--- src/rtl/reg_wb_arbiter_pkg.sv ---
// ----------------------------------------------------------------------------
// reg_wb_arbiter_pkg
// Shared types for the write-back arbiter slice. It stands in for the
// project-wide common package: register address / data types sized from
// `NUM_REGS, plus the arbiter state encoding and the buffered write request.
// ----------------------------------------------------------------------------
`ifndef NUM_REGS
`define NUM_REGS 32
`endif

package reg_wb_arbiter_pkg;

  localparam int NUM_REGS   = `NUM_REGS;
  localparam int REG_ADDR_W = $clog2(NUM_REGS);
  localparam int DATA_W     = 32;

  typedef logic [REG_ADDR_W-1:0] reg_addr_t;
  typedef logic [DATA_W-1:0]     data_t;

  // Arbiter states: NORMAL lets the ALU win, FORCE drains one starved load.
  typedef enum logic [0:0] {
    WB_NORMAL = 1'b0,
    WB_FORCE  = 1'b1
  } wb_state_e;

  // One pending register-file write.
  typedef struct packed {
    reg_addr_t rd;
    data_t     data;
  } wb_req_t;

  // True when the destination is a real (writable) register, i.e. not x0.
  function automatic logic is_live_rd(input reg_addr_t rd);
    return (rd != {REG_ADDR_W{1'b0}});
  endfunction

endpackage

--- src/rtl/reg_wb_arbiter_fifo.sv ---
// ----------------------------------------------------------------------------
// wb_fifo
// Small synchronous FIFO holding load results until they win the write port.
// Head entry is visible combinationally on data_o; pointers wrap modulo DEPTH.
// Push is ignored when full and pop is ignored when empty.
// Ports:
//   clk_i, rst_ni       : clock, synchronous active-low reset (empties FIFO)
//   push_i, data_i      : enqueue request and payload
//   pop_i               : dequeue the head entry
//   data_o              : head entry
//   full_o, empty_o     : occupancy flags
//   count_o             : number of valid entries (0..DEPTH)
// ----------------------------------------------------------------------------
module wb_fifo
  import reg_wb_arbiter_pkg::*;
#(
  parameter int  DEPTH = 2,
  parameter type T     = wb_req_t,
  localparam int PTR_W = (DEPTH > 1) ? $clog2(DEPTH) : 1,
  localparam int CNT_W = $clog2(DEPTH + 1)
) (
  input  logic             clk_i,
  input  logic             rst_ni,
  input  logic             push_i,
  input  T                 data_i,
  input  logic             pop_i,
  output T                 data_o,
  output logic             full_o,
  output logic             empty_o,
  output logic [CNT_W-1:0] count_o
);

  T                 mem [DEPTH];
  logic [PTR_W-1:0] wr_ptr;
  logic [PTR_W-1:0] rd_ptr;
  logic [CNT_W-1:0] count;
  logic             do_push;
  logic             do_pop;

  // Modulo-DEPTH increment so non-power-of-two depths wrap correctly.
  function automatic logic [PTR_W-1:0] ptr_inc(input logic [PTR_W-1:0] p);
    if (p == PTR_W'(DEPTH - 1)) begin
      return {PTR_W{1'b0}};
    end else begin
      return p + PTR_W'(1);
    end
  endfunction

  assign full_o  = (count == CNT_W'(DEPTH));
  assign empty_o = (count == {CNT_W{1'b0}});
  assign count_o = count;
  assign data_o  = mem[rd_ptr];
  assign do_push = push_i && !full_o;
  assign do_pop  = pop_i && !empty_o;

  // Pointer and occupancy bookkeeping.
  always_ff @(posedge clk_i) begin
    if (!rst_ni) begin
      wr_ptr <= {PTR_W{1'b0}};
      rd_ptr <= {PTR_W{1'b0}};
      count  <= {CNT_W{1'b0}};
    end else begin
      if (do_push) begin
        wr_ptr <= ptr_inc(wr_ptr);
      end
      if (do_pop) begin
        rd_ptr <= ptr_inc(rd_ptr);
      end
      case ({do_push, do_pop})
        2'b10:   count <= count + CNT_W'(1);
        2'b01:   count <= count - CNT_W'(1);
        default: count <= count;
      endcase
    end
  end

  // Payload storage; contents need no reset since count gates visibility.
  always_ff @(posedge clk_i) begin
    if (do_push) begin
      mem[wr_ptr] <= data_i;
    end
  end

endmodule

--- src/rtl/reg_wb_arbiter.sv ---
// ----------------------------------------------------------------------------
// reg_wb_arbiter
// Owns the single register-file write port. Merges fixed-latency ALU results
// and buffered LSU load results into one registered write per cycle. A load
// that keeps losing to the ALU is forced through after STARVE_MAX losses.
// Optional feature macro: WB_FWD_EN -- when defined, the in-flight write
// (we_o/waddr_o/wdata_o) is forwarded to the two asynchronous read ports;
// otherwise the forwarding outputs are tied to 0.
// Ports:
//   clk_i, rst_ni                  : clock, synchronous active-low reset
//   alu_valid_i/rd_i/data_i        : ALU result; alu_stall_o asks it to hold
//   ld_valid_i/rd_i/data_i         : load result; accepted when ld_ready_o
//   waddr_o, wdata_o, we_o         : registered register-file write
//   raddr_a_i, raddr_b_i           : read addresses used for forwarding
//   fwd_{a,b}_valid_o/data_o       : forwarding hit and data per read port
// ----------------------------------------------------------------------------
module reg_wb_arbiter
  import reg_wb_arbiter_pkg::*;
#(
  parameter int LD_DEPTH   = 2,
  parameter int STARVE_MAX = 4
) (
  input  logic      clk_i,
  input  logic      rst_ni,
  input  logic      alu_valid_i,
  input  reg_addr_t alu_rd_i,
  input  data_t     alu_data_i,
  output logic      alu_stall_o,
  input  logic      ld_valid_i,
  output logic      ld_ready_o,
  input  reg_addr_t ld_rd_i,
  input  data_t     ld_data_i,
  output reg_addr_t waddr_o,
  output data_t     wdata_o,
  output logic      we_o,
  input  reg_addr_t raddr_a_i,
  input  reg_addr_t raddr_b_i,
  output logic      fwd_a_valid_o,
  output data_t     fwd_a_data_o,
  output logic      fwd_b_valid_o,
  output data_t     fwd_b_data_o
);

  localparam int CNT_W    = $clog2(LD_DEPTH + 1);
  localparam int STARVE_W = $clog2(STARVE_MAX + 1);

  wb_state_e           state;
  wb_state_e           state_next;
  logic [STARVE_W-1:0] starve_cnt;
  logic [STARVE_W-1:0] starve_next;

  wb_req_t             ld_req;
  wb_req_t             ld_head;
  logic                fifo_push;
  logic                fifo_pop;
  logic                fifo_empty;
  logic                unused_fifo_full;
  logic [CNT_W-1:0]    fifo_count;

  logic                alu_live;
  logic                grant_alu;
  logic                grant_ld;

  assign ld_req.rd   = ld_rd_i;
  assign ld_req.data = ld_data_i;

  // Ready comes only from the registered count, so a full FIFO stays closed
  // even in a cycle where its head is popped.
  assign ld_ready_o = (fifo_count != CNT_W'(LD_DEPTH));
  assign fifo_push  = ld_valid_i && ld_ready_o;
  assign fifo_pop   = grant_ld;

  wb_fifo #(
    .DEPTH (LD_DEPTH),
    .T     (wb_req_t)
  ) u_ld_fifo (
    .clk_i   (clk_i),
    .rst_ni  (rst_ni),
    .push_i  (fifo_push),
    .data_i  (ld_req),
    .pop_i   (fifo_pop),
    .data_o  (ld_head),
    .full_o  (unused_fifo_full),
    .empty_o (fifo_empty),
    .count_o (fifo_count)
  );

  // An ALU result to x0 is simply accepted and dropped, so it never competes.
  assign alu_live = alu_valid_i && is_live_rd(alu_rd_i);

  // Write-port arbitration and ALU back-pressure.
  always_comb begin
    grant_alu   = 1'b0;
    grant_ld    = 1'b0;
    alu_stall_o = 1'b0;
    case (state)
      WB_NORMAL: begin
        if (alu_live) begin
          grant_alu = 1'b1;
        end else begin
          grant_ld = !fifo_empty;
        end
      end
      WB_FORCE: begin
        grant_ld    = !fifo_empty;
        alu_stall_o = alu_valid_i;
      end
      default: begin
        grant_alu   = 1'b0;
        grant_ld    = 1'b0;
        alu_stall_o = 1'b0;
      end
    endcase
  end

  // Starvation count: consecutive cycles a waiting load lost. FORCE is the
  // registered image of "count reached STARVE_MAX", so the forced grant lands
  // in the very cycle the counter saturates.
  always_comb begin
    if (fifo_empty || grant_ld) begin
      starve_next = {STARVE_W{1'b0}};
    end else if (starve_cnt != STARVE_W'(STARVE_MAX)) begin
      starve_next = starve_cnt + STARVE_W'(1);
    end else begin
      starve_next = starve_cnt;
    end
    if (starve_next == STARVE_W'(STARVE_MAX)) begin
      state_next = WB_FORCE;
    end else begin
      state_next = WB_NORMAL;
    end
  end

  // Arbiter state and starvation counter registers.
  always_ff @(posedge clk_i) begin
    if (!rst_ni) begin
      state      <= WB_NORMAL;
      starve_cnt <= {STARVE_W{1'b0}};
    end else begin
      state      <= state_next;
      starve_cnt <= starve_next;
    end
  end

  // Output write register; address/data hold when nothing is granted.
  always_ff @(posedge clk_i) begin
    if (!rst_ni) begin
      we_o    <= 1'b0;
      waddr_o <= {REG_ADDR_W{1'b0}};
      wdata_o <= {DATA_W{1'b0}};
    end else if (grant_alu) begin
      we_o    <= 1'b1;
      waddr_o <= alu_rd_i;
      wdata_o <= alu_data_i;
    end else if (grant_ld) begin
      // A load to x0 still leaves the FIFO but never raises we_o.
      we_o    <= is_live_rd(ld_head.rd);
      waddr_o <= ld_head.rd;
      wdata_o <= ld_head.data;
    end else begin
      we_o    <= 1'b0;
      waddr_o <= waddr_o;
      wdata_o <= wdata_o;
    end
  end

`ifdef WB_FWD_EN
  // The write lands at the next edge; readers of the async register file
  // see the old value this cycle, so hand them the pending data instead.
  assign fwd_a_valid_o = we_o && is_live_rd(waddr_o) && (raddr_a_i == waddr_o);
  assign fwd_b_valid_o = we_o && is_live_rd(waddr_o) && (raddr_b_i == waddr_o);
  assign fwd_a_data_o  = wdata_o;
  assign fwd_b_data_o  = wdata_o;
`else
  logic unused_raddr;
  assign unused_raddr  = ^{raddr_a_i, raddr_b_i};
  assign fwd_a_valid_o = 1'b0;
  assign fwd_b_valid_o = 1'b0;
  assign fwd_a_data_o  = {DATA_W{1'b0}};
  assign fwd_b_data_o  = {DATA_W{1'b0}};
`endif

endmodule

--- config.mk ---
export PLATFORM = asap7
export DESIGN_NAME = reg_wb_arbiter
export DESIGN_NICKNAME = d
export VERILOG_FILES = /design/src/rtl/reg_wb_arbiter_pkg.sv /design/src/rtl/reg_wb_arbiter_fifo.sv /design/src/rtl/reg_wb_arbiter.sv
export SDC_FILE = /design/constraint.sdc
export NUM_CORES = 1
export LEC_CHECK = 0
export BUFFER_PORTS_ARGS = -buffer_cell BUFx2_ASAP7_75t_R
export CAP_MARGIN = 20
export CORE_ASPECT_RATIO = 0.8
export CORE_MARGIN = 2.5
export CORE_UTILIZATION = 45
export CORNER = WC
export DETAILED_ROUTE_END_ITERATION = 7
export PLACE_DENSITY = 0.84
export SLEW_MARGIN = 20
export SYNTH_ARGS = -nofsm -noshare
export SYNTH_HDL_FRONTEND = slang
export SYNTH_SLANG_ARGS = --single-unit
--- constraint.sdc ---
# times in ps, capacitances in fF
create_clock -name clk_i -period 410 [get_ports clk_i]
set_clock_uncertainty 15 [all_clocks]
set_input_delay 41 -clock clk_i [delete_from_list [all_inputs] [get_ports clk_i]]
set_output_delay 41 -clock clk_i [all_outputs]
set_load 5 [all_outputs]
==> results_dict.tcl, run 1 <==
set metrics [dict create \
    io_buffers 117 \
    tns_ps 0 \
    cp.depth 6 \
    clockBufferDepth 2 \
    irDropWorstVdd_uv 3850 \
    max_stage_delay_ps 101 \
    num_vias 7046 \
    p_per_area_nw_per_um2 8180 \
    final_util_pct 62.9 \
    whs_ps 6.02 \
    clock_latency_ps 127 \
    numCtsBuffers 17 \
    htreeDepth 4 \
    gp_congestion 0.513 \
    tightest_slew_ps 129 \
    rows 44 \
    yosysWarnings 1 \
    grt_usage_pct 7.45 \
    drtIter0Drc 245 \
    drive_above_1_share_pct 50.7 \
    period_share_pct 97.2 \
    first_pass_iters 4 \
    die_area_um2 349 \
    r2r_cells 6 \
    cp_max_fo 36 \
    synth_flop_cell "DFFHQNx1" \
    path_buf_inv 3 \
    synthCells 671 \
    grt_max_degree 42 \
    clock-root-buffer "BUFx4" \
    async_reset_ff_share_pct 0 \
    cp_cell_sequence "INVx1 -> OA211x2 -> BUFx5 -> NOR2x1 -> AO21x1 -> BUFx2" \
    finalHoldViolations 0 \
    ys_ff_latch 121 \
    maxSlewHeadroom_pct 59.8 \
    arrival_ps 501 \
    drc 0 \
    place_hpwl_mm 1.46 \
    start_util_pct 46.5 \
    maxSlewViolCount 0 \
    grt_pass1_wl_mm 3.32 \
    path_class "flop to flop" \
    critPathLaunchType "flop" \
    vias_per_cell 6.33 \
    ios 194 \
    grt_pass1_vias 6426 \
    clkTransAtPathRegs_ps 22 \
    status "completed" \
    routedWlPerCell_um 2.08 \
    antenna_left 0 \
    synthDistinctLibCells 30 \
    cap_violations 0 \
    die_w_um 20.3 \
    critPathRequiredTime_ps 513 \
    synth_top_area_share_pct 42.1 \
    syn_area_um2 83.8 \
    syn_to_final_growth_pct 35.4 \
    min_path_type "input port to flop" \
    nets 1100 \
    finalWirelength_mm 2.31 \
    synth_top_area_cell "DFFHQNx1" \
    cts_tree "done" \
    coreArea_um2 180 \
    syn_avg_cell_area_um2 0.125 \
    hold_depth 6 \
    final.min_clock_period_ps 398 \
    num_antenna_cells 0 \
    cts.sinks 121 \
    grt-ovfl-total 0 \
    end_kind "flop" \
    final-setup-viol-count 0 \
    max_freq_mhz 2510 \
    cpMaxStageDelayCell "DFFHQNx1" \
    fillCellCount 783 \
    die_h_um 17.2 \
    yosysSeqAreaShare_pct 42.1 \
    cp_top_family "buffers and inverters" \
    p_total_mw 0.928 \
    synth_area_leaders "DFFHQNx1 42%, BUFx2 9.7%, AO21x1 7.8%" \
    p_leak_nw 1320 \
]
-- sequential cells by signal, indices dropped and copies added, names as in the netlist, named ones only --
| register | count |
|---|---|
| u_ld_fifo.count_o | 2 |
| state | 1 |
| wdata_o | 32 |
| waddr_o | 5 |
| u_ld_fifo.mem | 74 |
| u_ld_fifo.rd_ptr | 1 |
| u_ld_fifo.wr_ptr | 1 |
| starve_cnt | 3 |
| we_o | 1 |
-- per-layer routing --
metal	vias up	wire length, um	global-route usage (%)	share of wire, %
M7	-	0	0	0
M5	0	175	3.41	7.6
M3	551	1130	15.1	49
M4	165	283	3.91	12
M6	0	0	0	0
M2	3561	725	13.9	31
M1	2769	-	-	-
-- synth_stat cells, types with 5 or more instances --
cell,instances
AND3x1,6
OR3x1,11
AO221x1,27
OA21x2,39
AOI21x1,15
BUFx3,5
OAI22x1,23
NOR2x1,74
AND2x2,44
NAND2x1,8
DFFHQNx1,121
AO21x1,75
OA211x2,18
INVx1,73
BUFx2,112
-- cell families (layout without fill, tap and decap cells) --
| group | count (synthesis) | count (layout) | share of synthesized area, % |
|---|---|---|---|
| compound gates | 198 | 198 | 26.0 |
| xor+xnor | 2 | 2 | 0.383 |
| buf+inv | 196 | 485 | 15.2 |
| flops | 121 | 121 | 42.1 |
| other cells | 1 | 66 | 0.0522 |
| simple gates | 153 | 153 | 16.3 |
-- final cells by class --
type	count	area (um^2)	area share (%)
Multi-Input combinational cell	353	35.8	31.5
Tie cell	66	2.89	2.54
Timing Repair Buffer	380	28.5	25.1
Clock inverter	8	0.656	0.578
Sequential cell	121	35.3	31.1
Inverter	73	3.21	2.83
Clock buffer	24	4.64	4.09
Tap cell	88	2.57	2.26
-- cell usage in the layout, fill, tap and decap left out, types with 2 or more instances in the layout --
| master | n |
|---|---|
| BUFx10 | 18 |
| OA21x2 | 39 |
| TIELOx1 | 66 |
| NAND2x1 | 8 |
| OA211x2 | 18 |
| INVx3 | 6 |
| AO21x1 | 75 |
| OAI22x1 | 23 |
| OR3x1 | 11 |
| AO221x1 | 27 |
| DFFHQNx1 | 120 |
| OR4x1 | 2 |
| NOR2x1 | 74 |
| BUFx4f | 3 |
| AND3x1 | 6 |
| AOI21x1 | 15 |
| AND2x2 | 44 |
| BUFx2 | 364 |
| BUFx6f | 7 |
| AND4x1 | 3 |
| BUFx5 | 4 |
| INVx1 | 72 |
| BUFx3 | 6 |
-- per-stage QoR --
stage	setup WS (ps)	cell area [um^2]	instances
2_1_floorplan	16.1	86.6	736
3_3_place_gp	18.4	90.5	839
3_5_place_dp	18.6	90.5	839
4_1_cts	5.80	109	1047
5_1_grt	-0.467	113	1113
6_report	11.6	113	1113
-- worst min-delay path, cell delays in order --
cell	delay (ps)
BUFx2	23
BUFx2	26
BUFx2	27
INVx1	10
OA21x2	29
OAI22x1	12
-- power breakdown --
part	leakage [nW]	switching, mW	internal [mW]
combinational	861	0.116	0.131
clock	105	0.117	0.189
sequential	356	0.0306	0.343
-- final timing paths --
check | start | to | slack [ps]
worst max-delay path | u_ld_fifo.count_o[0] | u_ld_fifo.mem[1][19] | 12
worst min-delay path | alu_data_i[13] | wdata_o[13] | 6
worst max register to register | u_ld_fifo.count_o[0] | u_ld_fifo.mem[1][19] | 12
worst min register to register | wdata_o[14] | wdata_o[14] | 62
-- repair_timing --
item / in CTS / in global routing
endpoints found under the hold margin: 119 / 41
gates resized for setup: 1 / 0
endpoints found under the setup margin: 1 / 20
hold buffers: 175 / 64
setup buffers: 1 / 2
Note: power is estimated with default switching activity, not from simulation.
==> run 2, diff against run 1 <==
- PLACE_DENSITY: 0.84 -> 0.8
==> run 2 against run 1 <==
  * Critical path depth increased by 1
  * Die area unchanged
  * Clock power increased by 9.8%
  * Largest power group unchanged
  * Utilization increased by 0.57 points
  * Maximum frequency decreased by 1.0%
  * Global-route usage decreased by 0.22 points
==> results_dict.tcl, run 2 (same netlist as run 1, synthesis figures left out) <==
set metrics [dict create \
    grt_usage_pct 7.23 \
    cp_max_fo 38 \
    switching_share_pct 27.2 \
    coreArea_um2 180 \
    final_cells 1116 \
    p_switching_mw 0.260 \
    reg_top3 "u_ld_fifo.mem (74), wdata_o (32), waddr_o (5)" \
    die_area_um2 349 \
    finalHoldViolations 0 \
    final.min_clock_period_ps 403 \
    multi_input_area_um2 35.8 \
    critPathLaunchType "flop" \
    power_frac_seq_pct 39.0 \
    p_leak_nw 1350 \
    p_total_mw 0.956 \
    numCtsBuffers 17 \
    cp_common_cell "BUFx2" \
    num_vias 6906 \
    cts.sinks 121 \
    finalInstanceArea_um2 115 \
    placed_area_um2 91.2 \
    antenna_left 0 \
    num_antenna_cells 0 \
    grt-ovfl-total 0 \
    clkTransAtPathRegs_ps 23 \
    min_path_type "input port to flop" \
    path_class "flop to flop" \
    maxSlewViolCount 0 \
    seq_area_um2 35.3 \
    grt_pass1_wl_mm 3.25 \
    rows 44 \
    finalWirelength_mm 2.22 \
    cts_tree "done" \
    routedWlPerCell_um 1.99 \
    die_w_um 20.3 \
    clock_latency_ps 123 \
    grt_max_degree 41 \
    vias_per_cell 6.19 \
    cap_violations 0 \
    pwr-share-clk_pct 35.2 \
    drive_above_1_share_pct 50.9 \
    final-setup-viol-count 0 \
    maxSlewHeadroom_pct 65.8 \
    p_per_area_nw_per_um2 8350 \
    clock-root-buffer "BUFx4" \
    syn_to_final_growth_pct 36.6 \
    clockBufferDepth 2 \
    final_cell_mix "368 x BUFx2, 120 x DFFHQNx1, 75 x AO21x1" \
    nets 1103 \
    drtIter0Drc 143 \
    path_buf_inv 4 \
    cp_top_family "buffers and inverters" \
    layout_commonest_cell "BUFx2" \
    fillCellCount 841 \
    largest_reg_flops 74 \
    drc 0 \
    tightest_slew_ps 110 \
    io_buffers 117 \
    first_pass_iters 4 \
    die_h_um 17.2 \
    max_freq_mhz 2480 \
    ios 194 \
    end_kind "flop" \
    status "completed" \
    cpMaxStageDelayCell "DFFHQNx1" \
    rrSetupSlack_ps 7 \
    grt_pass1_vias 6311 \
    power.internal_mw 0.695 \
    start_util_pct 46.5 \
    arrival_ps 502 \
    period_share_pct 98.2 \
    irDropWorstVdd_uv 3940 \
    gp_congestion 0.525 \
    placed_cells 846 \
    place_hpwl_mm 1.49 \
    max_stage_delay_ps 84 \
    comb_power_share_pct 25.8 \
    critPathRequiredTime_ps 509 \
    cp_cell_sequence "BUFx2 -> INVx1 -> OA211x2 -> BUFx6f -> NOR2x1 -> AO21x1 -> BUFx2" \
    htreeDepth 4 \
    largest_register "u_ld_fifo.mem" \
]
## run 2: cell count changes in the layout (fill, tap and decap cells not counted)
cell,delta
INVx6,-1
BUFx24,+1
BUFx6f,+4
BUFx2,+4
INVx5,+1
BUFx5,-1
BUFx3,-3
BUFx10,+3
INVx3,-2
BUFx4f,-3
## run 2: stage by stage
| stage | TNS [ps] | hold slack, ps | setup WS (ps) | utilization, % |
|---|---|---|---|---|
| floorplan | 0 | 38.7 | 16.1 | - |
| global placement | 0 | 61.7 | 16.1 | 50.6 |
| detailed placement | 0 | 62.1 | 18.2 | 50.6 |
| CTS | 0 | -46.3 | 9.09 | 61.1 |
| global route | -4.95 | 0.331 | -2.09 | 63.5 |
| finish | 0 | 4.35 | 7.42 | 63.5 |
## run 2: final cells by class
type / instances / share of cell area [%]
Clock buffer: 26 / 4.72
Clock inverter: 6 / 0.433
Inverter: 73 / 2.80
Multi-Input combinational cell: 353 / 31.2
Sequential cell: 121 / 30.8
Tap cell: 88 / 2.24
Tie cell: 66 / 2.52
Timing Repair Buffer: 383 / 25.2
## run 2: what timing repair did
action                                 in CTS  in global routing
pin swaps                                   1                  0
resized for setup                           1                  0
setup buffers                               1                  1
setup endpoints to repair                   1                  1
endpoints found under the hold margin     114                 29
hold buffers                              178                 58
## run 2: power groups by stage
stage               Combinational [mW]  Clock (mW)  Sequential (mW)
floorplan                        0.179           0            0.378
global placement                 0.199           0            0.380
detailed placement               0.200           0            0.381
CTS                              0.236       0.338            0.373
global route                     0.258       0.349            0.376
finish                           0.247       0.336            0.373
## run 2: layer usage
layer | up-vias | wire (um) | part of all wire, % | global-route usage (%)
M5 | 2 | 129 | 5.8 | 2.62
M2 | 3540 | 753 | 34 | 14.1
M1 | 2775 | - | - | -
M6 | 0 | 0 | 0 | 0
M3 | 449 | 1100 | 50 | 14.5
M4 | 140 | 233 | 11 | 3.94
M7 | - | 0 | 0 | 0
## run 2: final timing paths
path	depth (start not counted)	end	start
worst max-delay path	7	u_ld_fifo.mem[0][17]	u_ld_fifo.count_o[0]
worst min-delay path	4	wdata_o[12]	alu_data_i[12]
worst min register to register	1	wdata_o[17]	wdata_o[17]
worst max register to register	7	u_ld_fifo.mem[0][17]	u_ld_fifo.count_o[0]
## run 2: worst reg2reg max path, stage by stage, from the launching register on
cell      delay, ps
DFFHQNx1         84
BUFx2            46
INVx1            24
OA211x2          54
BUFx6f           57
NOR2x1           51
AO21x1           37
BUFx2            29
==> run 3, diff against run 2 <==
- REMOVE_ABC_BUFFERS: not set -> 1
==> run 3 against run 2 <==
  * Die area is the same
  * Clock power shrank 2%
  * Critical path depth shrank 1
  * Largest power group unchanged
  * Sequential share of layout area grew 0.13 points
  * Maximum frequency grew 0.54%
==> results_dict.tcl, run 3 (same netlist as run 1, synthesis figures left out) <==
set metrics [dict create \
    min-delay-start "alu_data_i[12]" \
    clkTransAtPathRegs_ps 23 \
    seq_area_um2 35.3 \
    r2r-start "u_ld_fifo.count_o[0]" \
    clock_latency_ps 122 \
    irDropWorstVdd_uv 3950 \
    htreeDepth 4 \
    largest_register "u_ld_fifo.mem" \
    die_h_um 17.2 \
    ios 194 \
    p_per_area_nw_per_um2 8320 \
    drc 0 \
    layout_commonest_cell "BUFx2" \
    drive_above_1_share_pct 50.8 \
    power_frac_seq_pct 39.4 \
    vias_per_cell 6.17 \
    status "completed" \
    critPathRequiredTime_ps 509 \
    pwr-share-clk_pct 34.5 \
    min_path_type "input port to flop" \
    final-setup-viol-count 0 \
    final.min_clock_period_ps 400 \
    largest_reg_flops 74 \
    end_kind "flop" \
    finalHoldViolations 0 \
    antenna_left 0 \
    cts.sinks 121 \
    rows 44 \
    startpoint "u_ld_fifo.count_o[0]" \
    tightest_slew_ps 108 \
    rrSetupSlack_ps 10 \
    period_share_pct 97.7 \
    routedWlPerCell_um 2.00 \
    switching_share_pct 27.0 \
    finalWirelength_mm 2.23 \
    path_class "flop to flop" \
    critPathLaunchType "flop" \
    cap_violations 0 \
    cp_max_fo 25 \
    grt_max_degree 29 \
    grt_pass1_wl_mm 3.21 \
    p_leak_nw 1330 \
    maxSlewViolCount 0 \
    syn_to_final_growth_pct 36.0 \
    cp_cell_sequence "INVx1 -> OA211x2 -> BUFx6f -> NOR2x1 -> AO21x1 -> BUFx2" \
    cp_top_family "buffers and inverters" \
    first_pass_iters 4 \
    gp_congestion 0.520 \
    reg_top3 "u_ld_fifo.mem (74), wdata_o (32), waddr_o (5)" \
    power.internal_mw 0.691 \
    num_vias 6876 \
    grt_pass1_vias 6270 \
    multi_input_area_um2 35.8 \
    clock-root-buffer "BUFx4" \
    start_util_pct 46.5 \
    rsz0062_at_grt "false" \
    die_area_um2 349 \
    num_antenna_cells 0 \
    coreArea_um2 180 \
    fillCellCount 815 \
    drtIter0Drc 113 \
    numCtsBuffers 17 \
    finalInstanceArea_um2 114 \
    arrival_ps 500 \
    placed_area_um2 91.1 \
    final_cell_mix "368 x BUFx2, 120 x DFFHQNx1, 75 x AO21x1" \
    place_hpwl_mm 1.48 \
    p_total_mw 0.948 \
    clockBufferDepth 2 \
    io_buffers 117 \
    grt_usage_pct 7.16 \
    whs_ps 5.64 \
    nets 1101 \
    cpMaxStageDelayCell "DFFHQNx1" \
    maxSlewHeadroom_pct 66.4 \
    max_stage_delay_ps 107 \
    die_w_um 20.3 \
    max_freq_mhz 2500 \
    cts_tree "done" \
    path_buf_inv 3 \
    p_switching_mw 0.256 \
    comb_power_share_pct 26.0 \
    grt-ovfl-total 0 \
]
run 3: cell count changes in the layout (fill, tap and decap cells not counted):
cell,delta
BUFx10,+1
BUFx5,-1
BUFx24,-1
BUFx6f,-2
BUFx4f,+2
INVx3,-2
INVx5,-2
BUFx3,+3
run 3: path summary, 6_finish.rpt:
path	endpoint	cells after the start
worst max register to register	u_ld_fifo.mem[0][21]	6
worst min register to register	wdata_o[26]	1
worst min-delay path	wdata_o[12]	4
worst max-delay path	u_ld_fifo.mem[0][21]	6
run 3: per-stage QoR:
step	util (%)	cells	TNS [ps]	worst slack, ps
after floorplan	-	613	-11954	-189
after global placement	50.5	846	0	14.1
after detailed placement	50.5	846	0	6.73
after CTS	60.8	1054	0	2.86
after global routing	63.2	1114	0	0.195
final	63.2	1114	0	9.58
run 3: repair_timing:
item / CTS / global route
setup buffers: 0 / 4
hold endpoints to repair: 117 / 30
pin swaps: 0 / 1
endpoints found under the setup margin: 1 / 5
resized for setup: 1 / 0
hold buffers: 176 / 56
run 3: final cells by class:
class | count | share of cell area (%)
Inverter | 73 | 2.81
Tap cell | 88 | 2.25
Sequential cell | 121 | 31.0
Tie cell | 66 | 2.53
Clock inverter | 2 | 0.128
Multi-Input combinational cell | 353 | 31.4
Timing Repair Buffer | 381 | 25.1
Clock buffer | 30 | 4.87
run 3: layer usage:
| layer | vias to the layer above | track usage, % | routed length (um) |
|---|---|---|---|
| M5 | 0 | 2.55 | 125 |
| M7 | - | 0 | 0 |
| M3 | 451 | 13.9 | 1050 |
| M1 | 2771 | - | - |
| M2 | 3536 | 14.2 | 782 |
| M6 | 0 | 0 | 0 |
| M4 | 118 | 4.32 | 271 |
run 3: worst min-delay path, stage by stage:
cell and delay (ps):
BUFx2 23, BUFx2 26, BUFx2 26, OA211x2 46
run 3: power by group through the flow:
stage / registers (mW) / clock network, mW / logic (mW)
final: 0.374 / 0.328 / 0.247
after global routing: 0.376 / 0.339 / 0.259
after CTS: 0.374 / 0.329 / 0.236
after detailed placement: 0.381 / 0 / 0.200
after global placement: 0.381 / 0 / 0.198
after floorplan: 0.379 / 0 / 0.160
